--- src/rtl/block_rx_ctrl_8_to_64.sv ---
// Byte-to-block assembler: collects eight UART receive bytes into a 64-bit
// block and offers it downstream with a valid/ready handshake. A partial
// block is dropped after TIMEOUT_CYCLES idle cycles. Overflow and timeout
// are reported as sticky flags.
module block_rx_ctrl_8_to_64 #(
    parameter int unsigned TIMEOUT_CYCLES = 50000,
    parameter bit          LSB_FIRST      = 1'b1
) (
    input  logic        clk,
    input  logic        rst,
    input  logic [7:0]  rx_data,
    input  logic        rx_done,
    input  logic        blk_ready,
    input  logic        clr_err,
    output logic [63:0] blk_data,
    output logic        blk_valid,
    output logic        busy,
    output logic [3:0]  byte_cnt,
    output logic        err_overflow,
    output logic        err_timeout
);

    // Timer only needs to reach TIMEOUT_CYCLES-1.
    localparam int unsigned TW = (TIMEOUT_CYCLES > 2) ? $clog2(TIMEOUT_CYCLES) : 1;
    localparam logic [TW-1:0] TIMER_LAST = TW'(TIMEOUT_CYCLES - 1);
    localparam logic [TW-1:0] TIMER_ONE  = TW'(1);

    typedef enum logic [1:0] {
        IDLE,
        COLLECT,
        HOLD
    } state_t;

    state_t        state;
    state_t        state_nxt;
    logic          rx_done_d;
    logic          rise;
    logic          xfer;
    logic [TW-1:0] timer;
    logic [TW-1:0] timer_nxt;
    logic [63:0]   assembly;
    logic [63:0]   assembly_nxt;
    logic [63:0]   data_nxt;
    logic          valid_nxt;
    logic [3:0]    cnt_nxt;
    logic          set_ovf;
    logic          set_tmo;

    // Write byte b into the lane belonging to arrival position k.
    function automatic logic [63:0] put_byte(input logic [63:0] word,
                                             input logic [2:0]  k,
                                             input logic [7:0]  b);
        logic [63:0] w;
        logic [2:0]  lane;
        w    = word;
        lane = LSB_FIRST ? k : (3'd7 - k);
        w[{lane, 3'b000} +: 8] = b;
        return w;
    endfunction

    assign rise = rx_done & ~rx_done_d;
    assign xfer = blk_valid & blk_ready;
    assign busy = (state != IDLE);

    // State register.
    always_ff @(posedge clk or posedge rst) begin
        if (rst) begin
            state <= IDLE;
        end else begin
            state <= state_nxt;
        end
    end

    // Next-state decode.
    always_comb begin
        state_nxt = state;
        case (state)
            IDLE: begin
                if (rise) state_nxt = COLLECT;
            end
            COLLECT: begin
                if (rise) begin
                    if (byte_cnt == 4'd7) state_nxt = HOLD;
                end else if (timer == TIMER_LAST) begin
                    state_nxt = IDLE;
                end
            end
            HOLD: begin
                if (xfer) state_nxt = rise ? COLLECT : IDLE;
            end
            default: state_nxt = IDLE;
        endcase
    end

    // Datapath and flag updates for the current state.
    always_comb begin
        cnt_nxt      = byte_cnt;
        timer_nxt    = timer;
        assembly_nxt = assembly;
        data_nxt     = blk_data;
        valid_nxt    = blk_valid;
        set_ovf      = 1'b0;
        set_tmo      = 1'b0;
        case (state)
            IDLE: begin
                if (rise) begin
                    assembly_nxt = put_byte(assembly, 3'd0, rx_data);
                    cnt_nxt      = 4'd1;
                    timer_nxt    = '0;
                end
            end
            COLLECT: begin
                if (rise) begin
                    assembly_nxt = put_byte(assembly, byte_cnt[2:0], rx_data);
                    cnt_nxt      = byte_cnt + 4'd1;
                    timer_nxt    = '0;
                    // 8th byte goes straight into blk_data on the same edge.
                    if (byte_cnt == 4'd7) begin
                        data_nxt  = assembly_nxt;
                        valid_nxt = 1'b1;
                    end
                end else if (timer == TIMER_LAST) begin
                    cnt_nxt   = '0;
                    timer_nxt = '0;
                    set_tmo   = 1'b1;
                end else begin
                    timer_nxt = timer + TIMER_ONE;
                end
            end
            HOLD: begin
                if (xfer) begin
                    valid_nxt = 1'b0;
                    if (rise) begin
                        assembly_nxt = put_byte(assembly, 3'd0, rx_data);
                        cnt_nxt      = 4'd1;
                        timer_nxt    = '0;
                    end else begin
                        cnt_nxt = '0;
                    end
                end else if (rise) begin
                    set_ovf = 1'b1;
                end
            end
            default: ;
        endcase
    end

    // Registered datapath, edge detector and set-dominant sticky flags.
    always_ff @(posedge clk or posedge rst) begin
        if (rst) begin
            rx_done_d    <= 1'b0;
            timer        <= '0;
            assembly     <= '0;
            blk_data     <= '0;
            blk_valid    <= 1'b0;
            byte_cnt     <= '0;
            err_overflow <= 1'b0;
            err_timeout  <= 1'b0;
        end else begin
            rx_done_d    <= rx_done;
            timer        <= timer_nxt;
            assembly     <= assembly_nxt;
            blk_data     <= data_nxt;
            blk_valid    <= valid_nxt;
            byte_cnt     <= cnt_nxt;
            err_overflow <= set_ovf | (err_overflow & ~clr_err);
            err_timeout  <= set_tmo | (err_timeout & ~clr_err);
        end
    end

endmodule

--- config.mk ---
export PLATFORM = ihp-sg13g2
export DESIGN_NAME = block_rx_ctrl_8_to_64
export DESIGN_NICKNAME = d
export VERILOG_FILES = /design/src/rtl/block_rx_ctrl_8_to_64.sv
export SDC_FILE = /design/constraint.sdc
export NUM_CORES = 1
export LEC_CHECK = 0
export ABC_AREA = 1
export BUFFER_PORTS_ARGS = -buffer_cell sg13g2_buf_4
export CAP_MARGIN = 20
export CORE_ASPECT_RATIO = 0.75
export CORE_MARGIN = 17
export CORE_UTILIZATION = 46
export CTS_CLUSTER_DIAMETER = 200
export DETAILED_ROUTE_END_ITERATION = 12
export GPL_TIMING_DRIVEN = 1
export HOLD_SLACK_MARGIN = 0.05
export PLACE_DENSITY = 0.67
export SYNTH_ARGS = -nofsm -noshare
export SYNTH_HDL_FRONTEND = slang
export SYNTH_SLANG_ARGS = --single-unit
--- constraint.sdc ---
create_clock -name clk -period 8.4 [get_ports clk]
set_input_delay 1.68 -clock clk [delete_from_list [all_inputs] [get_ports clk]]
set_output_delay 1.68 -clock clk [all_outputs]
set_load 0.02 [all_outputs]
## Yosys cells after proc, flatten, opt, wreduce, memory -nomap -nowiden

Index checks and enable logic that the tools add are counted.

- Add/subtract/negate cells: 3
- Reductions and logical operators: 10
- Mux-type cells: 33
- Equality and inequality tests: 10
- Shifts and indexed selects: 2
- Bitwise gates (word level): 8

Operator list:

| operator | number |
|---|---|
| case mux 64 bit (3 select lines) | 1 |
| two-way mux 64 bit | 2 |
| bitwise mux 64 bit | 1 |
| two-way mux 16 bit | 4 |
| variable shift 8 x 8 -> 64 bit (first input constant) | 1 |
| variable part select 8 x 8 -> 64 bit | 1 |
| case mux 16 bit (3 select lines) | 1 |
| adder 16 x 1 -> 16 bit (second input constant) | 1 |
| equality test 16 bit (second input constant) | 1 |
| two-way mux 4 bit | 4 |
| case mux 4 bit (3 select lines) | 1 |
| AND reduction 4 bit | 3 |
| two-way mux 1 bit | 11 |
| two-way mux 2 bit | 5 |
| two-way mux 8 bit | 1 |
| != test 2 bit (second input constant) | 4 |
| negation 6 -> 8 bit | 1 |
| != test 3 bit (second input constant) | 2 |
| case mux 2 bit (3 select lines) | 1 |
| AND reduction 3 bit | 2 |
| adder 4 x 1 -> 4 bit (second input constant) | 1 |
| AND 1 bit | 4 |
| equality test 4 x 3 -> 1 bit (second input constant) | 1 |
| nonzero test 2 bit | 2 |
| other kinds (8) | 10 |

- Input port bits: 13
- Logic and storage cells: 75
- Register bits: 154
- Output and inout bits: 72

## Logic depth before layout (Yosys ltp)

Gate-level depths: netlist of the first run.

- Depth in word-level cells: 6
- Gate-level depth with buffers: 12
- Depth with buffers taken out: 11

## Worst setup path before layout of the first run

OpenSTA, ideal clock, no wires.

- Path kind: input to register
- From: in rx_done
- To: reg assembly[0]
- Slack: 5874 ps
- Path buffers: 2
- Stages: 10
- Required time: 8275 ps
- Library setup time: 125 ps
- Arrival time: 2400 ps
- Path through: nor2b_2 -> nand2_1 -> nand2_1 -> nand2_2 -> inv_4 -> nand2_2 -> buf_8 -> buf_8 -> a21oi_1 -> a22oi_1

- Cells in the longest elaborated chain, start to end: 4
- Elaborated cells on any way between the ends: 6
- Classes of those cells: 1 x eq/ne; 3 x mux; 1 x bitwise; 1 x reduce/logical

RTL lines:

| what | line | RTL |
|---|---|---|
| start: declaration | 12 | `input logic rx_done,` |
| AND 1 bit (*) | 61 | `assign rise = rx_done & ~rx_done_d;` |
| two-way mux 8 bit | n/a |  |
| two-way mux 64 bit | n/a |  |
| case mux 64 bit (3 select lines) | n/a |  |
| end signal: assignment | 162 | `assembly <= assembly_nxt;` |
| end: declaration | 41 | `logic [63:0] assembly;` |

Mark *: on every way between the ends. The rest lies on a longest branch, timed or not. The select of a mux whose other input is x is not followed.
A chain may end at the register's enable or synchronous reset.

## Final worst setup path of the first run

- From: in rx_done
- To: reg blk_data[46]

- Cells in the longest elaborated chain, start to end: 2

RTL lines:

| what | line | RTL |
|---|---|---|
| AND 1 bit | 61 |  |
| AND reduction 3 bit (no line) | n/a |  |
| end signal: assignment | 163 | `blk_data <= data_nxt;` |
| end: declaration | 15 | `output logic [63:0] blk_data,` |

No other way between the ends.

==> results.md, run 1 <==
- The number of placed cells counting well taps is approximately 810.
- The initial core utilization is a little under half.
- Summed over all nets, wire length on Metal4 after detailed routing comes to 433 um.
- The area growth from synthesis to layout is 21.7%.
- The average instance area after synthesis is 18.5 sq um.
- Of all nets on the critical path, the largest fanout is 8.
- The number of distinct library cells after synthesis is 23.
- Data arrives at the worst endpoint at ~3200 ps.
- The synthesized instance count is just under 700.
- The residual overflow from global routing is 0.
- The count of cells along the worst register-to-register path is 12.
- The share of synthesized area in the top cell type comes to between 50% and 60%.
- The number of nets handed over by synthesis was ~700.
- The worst-case IR drop observed on VDD is approximately 0.0022 V.
- The run finished, with violations left.
- Max-cap violations in this run came to 0.
- STA classifies the critical path startpoint as a primary input.
- The reported leakage power is 830 nW.
- The category of the critical setup timing path is primary input to flop.
- The tap cell instance count is 0.
- The number of post-CTS setup repair buffers is 0.
- In this run, post-CTS hold repair placed 0 buffers.
- The count of buffers from port buffering is 84.
- In the finished design, the share of the clock period the worst path needs comes to between 30 and 40%.
- The final non-filler cell total is about 860.
- The total routed wire length on the Metal2 layer is 11900 um.
- The remaining max-slew budget at the tightest pin is 89.3%.
- The final core utilization is 57.9%.
- The clock latency at the later pin of the worst-skew pair is between 300 and 400 ps.
- The initial antenna violation count was 0.
- The pin count of the biggest net entering global routing is 17.
- Once the clock tree was built, the resizer swapped 0 gates to a different size.
- For the pin with the worst max-slew slack, the measured transition is 269 ps.
- The fraction of power spent switching nets is between 20 and 25%.
- For this design the total switching power over the nets is between 500 and 600 uW.
- The count of clock tree sinks is roughly 150.
- The layout has ~1400 filler cells.
- Setup repair after global routing left no endpoint under its margin.
- For this block, the initial DRC count from the detailed router was ~350.
- The final reports fail on max-fanout violations.
- The die is between 200 and 250 um wide.
- The most instantiated library cell after synthesis is sg13g2_dfrbpq_1.
- The routed wire length per instance is approximately 28 um.
- The commonest cells after synthesis are 154 x sg13g2_dfrbpq_1, 113 x sg13g2_nand2_1, 73 x sg13g2_o21ai_1.
- Setup violations remaining at the end of the flow were counted as 0.
- After detailed routing, the number of remaining DRC violations is 0.
- The number of optimization iterations in the first detailed-route pass is 4.
- The clock passes through at most 3 buffers.
- The CTS clock-pin slew for the worst setup and hold paths is about 30 ps.
- The total number of vias is about 5300.
- The final hold violation count is 0.
- The congestion estimate from routability-driven global placement came to slightly above 0.5.
- The number of CTS-inserted buffers is 49.
- Pin placement for this block handled 85 I/O pins.
- The internal power of the cells totals slightly below 2 mW.
- The floorplan step defined a die boundary enclosing 40400 sq um.
- CTS built an H-tree with a depth of 5.
- Summed over all nets, the half-perimeter wirelength after detailed placement is 18200 um.
- The number of routed nets with antenna violations is 0.
- The number of diodes is 0.
- After detailed routing, the number of vias per cell comes to a little over 6.
- The worst clock skew is roughly 6.3 ps.
- Yosys attributes the largest share of cell area to sg13g2_dfrbpq_1 59%, sg13g2_mux2_1 10%, sg13g2_nand2_1 6.4%, sg13g2_o21ai_1 5.2%, sg13g2_nor2_1 4.0%.
- The sum of negative setup slack is 0 ps.
- The number of max-fanout violations in the final report is 1.
- Sequential cells were found to cover 59.0% of the synthesized design area.
- The CTS root buffer is sg13g2_buf_8.
- Measured along the y axis, the die boundary spans 178 um.
- The worst register-to-register path has a setup slack of 6300 ps.
- Timing would allow up to 334 MHz.
- The number of synthesized register bits is ~150.
- The worst register-to-register path ends at blk_data[46]$_DFFE_PP0P_.
- The power density relative to cell area is approximately 160 nW/um^2.
- For this run, the number of Yosys warnings is 1.
- The max-slew violation count is 0.
- The number of nets in the finished design is slightly below 900.
- Following the worst setup path forward leads to its endpoint at blk_data[46]$_DFFE_PP0P_.
- The combinational fraction of design power is 17.7%.
- For this run, the leading register cell type out of synthesis is sg13g2_dfrbpq_1.
- The all-layer global routing usage is between 8 and 9%.
- For the worst setup path, the data required time is roughly 8600 ps.
- The sum of Metal3 wire segment lengths after detailed routing is roughly 12000 um.
- For this block, the routed nets add up to around 24000 um of wire.
- After synthesis the cells add up to around 13000 sq um.
- The type of the tightest min-delay check is flop to flop.
- TritonCTS built the clock tree.
- The post-route netlist has around 18% of its cells at a drive strength greater than 1.
- The total power of the final layout is approximately 2.5 mW.
- The first global-routing pass estimated ~38000 um of wire.
- The sequential group share of total power is roughly 50%.
- The biggest area consumer among synthesized cells is sg13g2_dfrbpq_1.
- The critical path startpoint is rx_done.
- In this run the critical register-to-register path is launched from byte_cnt[2]$_DFFE_PP0P_.
- The core box area is approximately 27000 sq um.
- The number of placement rows is 37.
- The worst setup path is captured at a flop.
- The number of global-route vias before repair is ~5700.
- The worst path needs roughly 3000 ps of the cycle, external delays included.
- Of the total power, the clock network draws 32.2%.
## flip-flops by register name, indices dropped and copies added, names as in the netlist, 2 cells and up
| signal | count |
|---|---|
| assembly | 64 |
| byte_cnt | 4 |
| blk_data | 64 |
| state | 2 |
| timer | 16 |
## power groups by stage
| stage | logic, mW | clock network (mW) | registers [mW] |
|---|---|---|---|
| floorplan | 0.321 | 0 | 1.27 |
| global route | 0.502 | 0.857 | 1.28 |
| finish | 0.449 | 0.816 | 1.27 |
| CTS | 0.448 | 0.823 | 1.27 |
| global placement | 0.425 | 0 | 1.27 |
| detailed placement | 0.444 | 0 | 1.28 |
## layout by cell type, fill, tap and decap left out, types with 5 or more instances in the layout
| cell | netlist | layout |
|---|---|---|
| sg13g2_a22oi_1 | 27 | 27 |
| sg13g2_nor3_1 | 11 | 11 |
| sg13g2_nor2_2 | 6 | 6 |
| sg13g2_nor2b_1 | 5 | 5 |
| sg13g2_inv_1 | 54 | 60 |
| sg13g2_nor2_1 | 70 | 70 |
| sg13g2_o21ai_1 | 73 | 73 |
| sg13g2_nand3_1 | 7 | 7 |
| sg13g2_dfrbpq_1 | 154 | 154 |
| sg13g2_buf_16 | 0 | 16 |
| sg13g2_buf_4 | 3 | 84 |
| sg13g2_nand2_1 | 113 | 113 |
| sg13g2_buf_1 | 10 | 68 |
| sg13g2_nand2_2 | 5 | 5 |
| sg13g2_mux2_1 | 72 | 72 |
| sg13g2_buf_8 | 12 | 33 |
| sg13g2_a21oi_1 | 46 | 46 |
## area by class of cell
class / instances / area [sq um] / share of cell area, %
clock buffer: 49 / 1500 / 9.67
timing repair buffer: 152 / 1710 / 11.0
clock inverter: 6 / 32.7 / 0.210
inverter: 60 / 348 / 2.24
sequential: 154 / 7540 / 48.5
multi-input combinational: 441 / 4410 / 28.3
## layer usage
metal,vias to the layer above,share of wire [%],global-route usage (%)
Metal4,0,1.8,0.0111
Metal2,2482,49,18.9
Metal3,81,49,14.1
Metal1,2770,-,-
Metal5,-,0,0
## through the flow
step           setup WS [ps]  hold WS, ps  instance area (sq um)
2_1_floorplan           3890          272                  12800
3_3_place_gp            5130          285                  14000
3_5_place_dp            5050          287                  14000
4_1_cts                 5430          295                  15500
5_1_grt                 5290          316                  15500
6_report                5410          291                  15500
## worst max-delay path, cell delays in order
cell and delay (ps):
sg13g2_buf_4 60, sg13g2_nor2b_2 160, sg13g2_inv_1 80, sg13g2_nor2_2 60
sg13g2_inv_1 60, sg13g2_nor2_2 150, sg13g2_buf_1 190, sg13g2_buf_1 200
sg13g2_buf_1 250, sg13g2_buf_1 200, sg13g2_nor2_1 60, sg13g2_a21oi_1 70
## kinds of logic (layout without fill, tap and decap cells)
kind of cell           after synthesis  count (layout)  synth area share (%)
and+or+nand+nor                    222             222                  13.4
DFF                                154             154                  59.0
AOI/OAI and AO/OA                  147             147                  10.8
buffers and inverters               94             267                  6.49
muxes                               72              72                  10.2
## worst min-delay path by stage
stage / startpoint / end / depth (start not counted)
floorplan: timer[11]$_DFFE_PP0P_ / timer[11]$_DFFE_PP0P_ / 2
global placement: assembly[5]$_DFFE_PP0P_ / assembly[5]$_DFFE_PP0P_ / 2
detailed placement: err_overflow$_DFF_PP0_ / err_overflow$_DFF_PP0_ / 2
CTS: err_overflow$_DFF_PP0_ / err_overflow$_DFF_PP0_ / 2
global route: assembly[0]$_DFFE_PP0P_ / assembly[0]$_DFFE_PP0P_ / 2
finish: err_overflow$_DFF_PP0_ / err_overflow$_DFF_PP0_ / 2
No activity file was read; power rests on OpenSTA's default activity.
==> run 2: changes to the inputs <==
- ABC_AREA: 1 -> 0
- clock period: 8.4 -> 2.95 ns (I/O delays scaled with it)
==> run 2 against run 1 <==
Effect of this change: the flow still finishes with violations (max-fanout violations); clock power grew to 2.8 times the previous value; first-iteration DRC count is 39% lower; worst hold slack better by 5.4 ps; synthesized cell count is 12% lower; clock skew is 1.6 ps lower; critical path type is now flop to flop; cell count is 12% lower; worst setup slack worse by 4100 ps; critical path depth is 4 lower.
==> results.md, run 2 <==
- The endpoint of the worst register-to-register path is blk_data[22]$_DFFE_PP0P_.
- In this run the power density over the cells is between 300 and 400 nW/um^2.
- The flow ran to the end, but the final reports show violations.
- The final reports fail on max-fanout violations.
- Summed over all instances, the cell type with the most area after synthesis is sg13g2_dfrbpq_1.
- Setup violations remaining at the end of the flow were counted as 0.
- Clock skew on the completed layout was measured at 4.75 ps.
- In the post-route analysis, the smallest setup slack over all paths is 1270 ps.
- The number of placement rows is 37.
- The floorplan step defined a die boundary enclosing roughly 40000 sq um.
- The clock net in this run drives a total of 146 sinks.
- The clock latency at the later pin of the worst-skew pair is about 370 ps.
- Clock-pin slew was measured on the worst setup and hold paths at roughly 30 ps.
- The type of the tightest min-delay check is flop to flop.
- The number of instances resized during post-cts repair is 0.
- Detailed placement ended at an HPWL of approximately 16000 um.
- Summing all flip-flop and latch instances after layout gives slightly above 7000 sq um.
- The number of routed nets with antenna violations is 0.
- The per-cell via count in the routed design is approximately 6.1.
- For this run, the number of Yosys warnings is 1.
- The final hold violation count is 0.
- For this run the aggregate overflow at the end of global routing stands at 0.
- The largest registers in the layout are blk_data (64), assembly (56), timer (16).
- The number of optimization iterations in the first detailed-route pass is 4.
- The achievable frequency is slightly below 600 MHz.
- The number of violations of the max-capacitance limit is 0.
- Counting along the longest clock path gives a buffer depth of 3.
- The number of antenna diodes in the final layout is 0.
- The share of total power dissipated in the clock network is 42.1%.
- The count of cells in the finished layout, fillers not included, comes to ~760.
- The post-route netlist has between 20% and 30% of its cells at a drive strength greater than 1.
- STA puts the critical path data arrival time at 1920 ps.
- The DRC marker count from the first detailed-route iteration is 210.
- The final layout contains routed wiring with a total length of 21800 um.
- Leaving out fill and tap cells, the most frequent cells in the layout are 146 x sg13g2_dfrbpq_1, 99 x sg13g2_mux2_1, 84 x sg13g2_buf_4.
- Among all cell types in the netlist, the one instantiated most often is sg13g2_dfrbpq_1.
- Summed over all nets, the switching power comes to around 920 uW.
- Fill cells in the final layout number 1328.
- The worst path uses about 57% of the clock period.
- VDD sags by at most 0.00372 V.
- The congestion estimate from routability-driven global placement came to about 0.5.
- The tap cell instance count is 0.
- Leaving out fill and tap cells, the most frequent cell in the layout is sg13g2_dfrbpq_1.
- The category of the worst setup path capture point is a flop.
- 85 I/O pins were placed.
- The combinational fraction of design power is ~6.1%.
- Post-CTS timing repair inserted 0 buffers for setup.
- For the worst setup path, the data required time is about 3200 ps.
- The global-route wire length before repair is ~35000 um.
- Entering global routing, the biggest net connects 17 pins.
- The mapped cell area is between 10000 and 15000 sq um.
- The number of nets in the finished design is 763.
- The synthesized design devotes to its leading area cell type between 50% and 60% of total area.
- In this run switching power makes up between 10% and 20% of total power.
- In this run the worst path has a maximum fanout of 8.
- For this design, the CTS-stage hold fixing added 0 buffers.
- The number of distinct library cells after synthesis is 32.
- The register-to-register setup slack is ~1300 ps.
- Of the synthesized area, sequential elements account for roughly 57%.
- During placement, the flow inserted port buffers numbering 84.
- After synthesis, the most frequently instantiated cells are 146 x sg13g2_dfrbpq_1, 99 x sg13g2_mux2_1, 77 x sg13g2_a21oi_1.
- Measured along the y axis, the die boundary spans around 180 um.
- The die extent in x is around 230 um.
- Setup repair after global routing left no endpoint under its margin.
- TritonCTS built the clock tree.
- The initial utilization of the core area, before any placement, comes to a little under half.
- The number of placed cells counting well taps is roughly 700.
- By area the synthesized netlist is led by sg13g2_dfrbpq_1 57%, sg13g2_mux2_1 14%, sg13g2_a21oi_1 5.5%, sg13g2_buf_8 3.0%, sg13g2_nor2_1 2.6%.
- The worst setup path is of the flop to flop kind.
- Summing all multi-input logic gate instances after layout gives between 4000 and 5000 sq um.
- For this run, the total global-route usage over all layers was measured as between 7 and 8%.
- The core box area is between 20000 and 30000 sq um.
- For this run, the leading register cell type out of synthesis is sg13g2_dfrbpq_1.
- The sequential group share of total power is 51.8%.
- The number of CTS-inserted buffers is between 40 and 50.
- The count of cells along the worst register-to-register path is 8.
- The startpoint identified for the worst hold timing path is err_timeout$_DFF_PP0_.
- The number of global-route vias before repair is about 5200.
- The area growth from synthesis to layout is 19.2%.
- The slew at the pin with the worst max-slew slack is around 640 ps.
- After detailed routing, the average wire length per cell comes to approximately 29 um.
- After synthesis, the mean cell area works out to 20.9 sq um.
- Ranked by flip-flop count, first place goes to blk_data.
- The sink of the worst hold path is err_timeout$_DFF_PP0_.
- The internal power contribution is ~4.6 mW.
- Adding up every negative setup slack in the final design gives 0 ps.
- The synthesized instance count is about 610.
- The design draws about 5.5 mW.
- The number of max-fanout violations in the final report is 1.
- The max-slew violation count was 0.
- The placement-stage cell area is around 13000 sq um.
- The post-synthesis net count is 619.
- The final non-filler cell area is ~15000 sq um.
- The analysis attributes to cell leakage a power of approximately 860 nW.
- The cell depth of the worst hold path is 2.
- The time the final worst path needs with I/O delays and setup is 1680 ps.
- The register with the most flip-flops in the layout has 64 of them.
- The worst pin sits at a relative slew slack of 74.5%.
- The CTS root buffer is sg13g2_buf_8.
- The type of origin of the critical path is a flop.
- The number of synthesized register bits is around 150.
- The H-tree was split into 5 levels.
- The initial antenna violation count came to 0.
- The startpoint of the most critical register-to-register path is state[0]$_DFFE_PP0P_.
- The count of unresolved DRC violations after routing is 0.
- The detailed router placed roughly 4700 vias in this run.
- The post-placement worst setup slack is between 1000 and 1500 ps.
[run 2: worst max path at each step]
stage / endpoint / cells past startpoint / start
2_1_floorplan: assembly[0]$_DFFE_PP0P_ / 1 / rst
5_1_grt: blk_data[19]$_DFFE_PP0P_ / 8 / state[0]$_DFFE_PP0P_
3_3_place_gp: blk_data[51]$_DFFE_PP0P_ / 7 / rx_done
6_report: blk_data[22]$_DFFE_PP0P_ / 8 / state[0]$_DFFE_PP0P_
4_1_cts: blk_data[22]$_DFFE_PP0P_ / 8 / state[0]$_DFFE_PP0P_
3_5_place_dp: timer[9]$_DFFE_PP0P_ / 8 / rx_done
[run 2: cells by family (layout without fill, tap and decap cells)]
logic type	Yosys count	in the layout	synth area share, %
simple gates	173	173	12.2
xor+xnor	9	9	1.03
buf+inv	65	221	7.16
compound gates	114	114	8.83
flops	146	146	56.6
mux	99	99	14.2
[run 2: through the flow]
stage	utilization [%]	hold slack, ps
final	56.4	297
after CTS	56.4	294
after global placement	50.4	283
after floorplan	-	282
after detailed placement	50.4	287
after global routing	56.4	285
[run 2: cell type report]
class                      instances  share of cell area, %
clock buffer                      49                   9.99
multi-input combinational        395                   30.4
sequential                       146                   47.5
inverter                           8                  0.301
clock inverter                    14                  0.506
timing repair buffer             150                   11.3
[run 2: critical path, cell delays in order (launching register included)]
cell             delay, ps
sg13g2_dfrbpq_1        230
sg13g2_nand2b_1        230
sg13g2_nor3_2          150
sg13g2_and2_1          230
sg13g2_buf_1           230
sg13g2_buf_1           200
sg13g2_buf_1           160
sg13g2_nor2_1           50
sg13g2_a21oi_1          70
[run 2: metal layers]
layer / share of wire (%) / vias to the layer above / wire, um / global-route usage (%)
Metal5: 0 / - / 0 / 0
Metal2: 51 / 2144 / 11200 / 17.7
Metal1: - / 2487 / - / -
Metal4: 0.53 / 0 / 115 / 0
Metal3: 48 / 31 / 10500 / 13.1
[run 2: power by group through the flow]
stage	Clock (mW)	Combinational (mW)	Sequential, mW
after global routing	2.44	0.371	2.85
final	2.32	0.335	2.85
after CTS	2.34	0.340	2.85
after floorplan	0	0.256	2.87
after detailed placement	0	0.336	2.87
after global placement	0	0.330	2.86
==> run 3: changes to the inputs <==
- clock period: 2.95 -> 1.7 ns (I/O delays scaled with it)
==> run 3 against run 2 <==
Effect of this change: the flow still finishes with violations (max-fanout violations); first-iteration DRC count rose by 9.5%; total power rose by 74%; via count rose by 3.0%; die area did not move; clock power rose by 73%; global-route usage rose by 0.17 points; largest power group unchanged.
==> results.md, run 3 (synthesis gave the netlist of run 2 again) <==
- The first global-routing pass estimated ~36000 um of wire.
- The cell that appears most often on the critical path is sg13g2_nand2b_1.
- After clock tree synthesis, the flow added hold-fix buffers numbering 1.
- The initial antenna violation count is 0.
- The share of cells above drive strength 1 is approximately 22%.
- The worst clock skew is between 6 and 7 ps.
- The count of cells along the worst register-to-register path is 8.
- The stage delay of the slowest cell on the critical path is around 360 ps.
- The count of buffers from port buffering is 84.
- TritonCTS created slightly below 50 clock buffers.
- The internal power contribution is a little under 8 mW.
- For the worst setup path, the data required time is slightly below 2000 ps.
- The die extent in x is ~230 um.
- The largest registers in the layout are blk_data (64), assembly (56), timer (16).
- The number of flip-flops in the largest register is 64.
- The arrival time reported for the critical path endpoint is about 1800 ps.
- The final hold violation count is 0.
- Global routing consumed, over all layers together, 7.73% of the routing resources.
- The setup check on the worst reg-to-reg path leaves a slack of about 300 ps.
- The detail route stage leaves a number of antenna-violating nets equal to 0.
- The sum of negative setup slack is 0 ps.
- For this configuration, the core starts out at a cell density of 47.3%.
- The tool flagged a number of max-cap violations equal to 0.
- The pin count of the biggest net entering global routing is 17.
- The fraction of power spent switching nets is around 17%.
- In this run the number of H-tree levels came out at 5.
- 85 I/O pins were placed.
- TritonCTS built the clock tree.
- The vertical die dimension is 178 um.
- Leaving out fill and tap cells, the most frequent cells in the layout are 146 x sg13g2_dfrbpq_1, 99 x sg13g2_mux2_1, 85 x sg13g2_buf_4.
- The type of the tightest min-delay check is primary input to flop.
- After detailed routing, the number of vias per cell comes to 6.18.
- In this run the most critical hold path is launched from rx_data[3].
- Setup repair after global routing left no endpoint under its margin.
- The first detailed-routing pass took 4 iterations.
- The sequential group share of total power is approximately 52%.
- For the worst-skew pair, the clock arrives at the later sink with an insertion delay of roughly 370 ps.
- The count of clock tree sinks is ~150.
- The worst setup path is captured at a flop.
- The residual overflow from global routing is 0.
- The routed layout has 4800 vias.
- Of the total power, combinational logic draws between 6 and 7%.
- The achievable frequency is around 660 MHz.
- In this run the clock root is driven by a sg13g2_buf_8.
- The largest buffer count on any clock path is 3.
- The sink of the worst hold path is blk_data[59]$_DFFE_PP0P_.
- The DRC marker count from the first detailed-route iteration is 230.
- The routability congestion estimate is between 0.4 and 0.5.
- The type of origin of the critical path is a primary input.
- Detailed placement ended at an HPWL of between 15000 and 20000 um.
- The maximum fanout along the worst path is 7.
- The cell depth of the worst hold path is 2.
- The leading cell type in the layout, fill and taps excluded is sg13g2_dfrbpq_1.
- After detailed routing, the average wire length per cell comes to between 20 and 30 um.
- The design draws ~9.5 mW.
- Clock-pin slew was measured on the worst setup and hold paths at 20 ps.
- The startpoint of the most critical register-to-register path is state[0]$_DFFE_PP0P_.
- The time the final worst path needs with I/O delays and setup is ~1500 ps.
- In this run the static leakage power is 841 nW.
- The worst register-to-register path ends at blk_data[41]$_DFFE_PP0P_.
- Of the total power, the clock network draws a little over two fifths.
- The layout has about 1400 filler cells.
- The total detailed-routing wirelength is 22500 um.
- The max-slew violation count is 0.
- The number of placement rows is 37.
- The core box area is ~27000 sq um.
- The number of post-CTS setup repair buffers is 0.
- The slowest stage of the critical path belongs to the cell sg13g2_dlygate4sd3_1.
- The number of max-fanout violations in the final report came to 1.
- The number of global-route vias before repair is a little over 5000.
- The flow ran to the end, but the final reports show violations.
- Post-CTS repair changed the size of 0 cells.
- The setup path with the least slack is of type primary input to flop.
- For the pin with the worst max-slew slack, the measured transition is around 430 ps.
- The count of unresolved DRC violations after routing is 0.
- The register with the highest flop count is blk_data.
- After the last flow step, the layout net total stands at between 700 and 800.
- The total of endpoints with negative setup slack in the final report is 0.
- The die covers around 40000 sq um.
- Walking the worst path, the cells encountered are dlygate4sd3_1 > buf_4 > nand2b_1 > buf_1 > nand2b_1 > a21oi_2 > nand3_1 > o21ai_1.
- In the finished design, the share of the clock period the worst path needs comes to between 80% and 90%.
- For this design the total switching power over the nets is roughly 1.6 mW.
- Compared with the post-synthesis result, the final layout area differs by 20.3%.
- The repair_antennas step left the layout with diodes totalling 0.
- The worst-case IR drop observed on VDD is about 0.0098 V.
- The tap cell instance count is 0.
- The final reports fail on max-fanout violations.
- Headroom to the max-slew limit came out at just over 80%.
- The power density relative to cell area is 628 nW/um^2.
run 3: cell type report:
class | count | area [sq um] | area share, %
multi-input cells | 395 | 4580 | 30.1
clock buffers | 49 | 1500 | 9.90
flip-flops and latches | 146 | 7150 | 47.1
clock inverters | 14 | 76.2 | 0.501
repair buffers | 165 | 1840 | 12.1
inverters | 8 | 49.0 | 0.322
run 3: worst max-delay path, delay by kind of cell:
kind / cells / cell delay [ps]
and+or+nand+nor: 3 / 440
buffers and inverters: 3 / 600
AOI/OAI and AO/OA: 2 / 360
run 3: per-layer routing:
metal   part of all wire, %  global-route usage [%]  routed length (um)
Metal2                   51                    18.8               11500
Metal3                   48                    12.8               10800
Metal4                 0.87                       0                 196
Metal5                    0                       0                   0
run 3: how the worst max path moves through the flow:
stage,start,to,slack (ps),cells past startpoint
2_1_floorplan,rx_done,blk_data[56]$_DFFE_PP0P_,440,8
3_3_place_gp,rx_done,blk_data[61]$_DFFE_PP0P_,240,7
3_5_place_dp,rx_done,blk_data[41]$_DFFE_PP0P_,170,9
4_1_cts,rx_done,blk_data[41]$_DFFE_PP0P_,180,10
5_1_grt,rx_done,blk_data[41]$_DFFE_PP0P_,70,10
6_report,rx_done,timer[4]$_DFFE_PP0P_,190,8
run 3: metrics by stage:
step / cells / setup WS, ps / instance area, sq um / hold WS, ps / util [%]
6_report: 777 / 188 / 15200 / 180 / 56.9
3_5_place_dp: 713 / 168 / 13600 / 296 / 50.9
4_1_cts: 777 / 182 / 15200 / 155 / 56.9
3_3_place_gp: 713 / 239 / 13600 / 283 / 50.9
5_1_grt: 777 / 66.2 / 15200 / 155 / 56.9
2_1_floorplan: 606 / 443 / 12600 / 282 / -
run 3: power groups by stage:
stage	clock (mW)	combinational (mW)	sequential, mW
2_1_floorplan	0	0.444	4.97
3_3_place_gp	0	0.563	4.98
3_5_place_dp	0	0.573	4.99
4_1_cts	4.04	0.579	4.95
5_1_grt	4.21	0.639	4.97
6_report	4.01	0.579	4.95
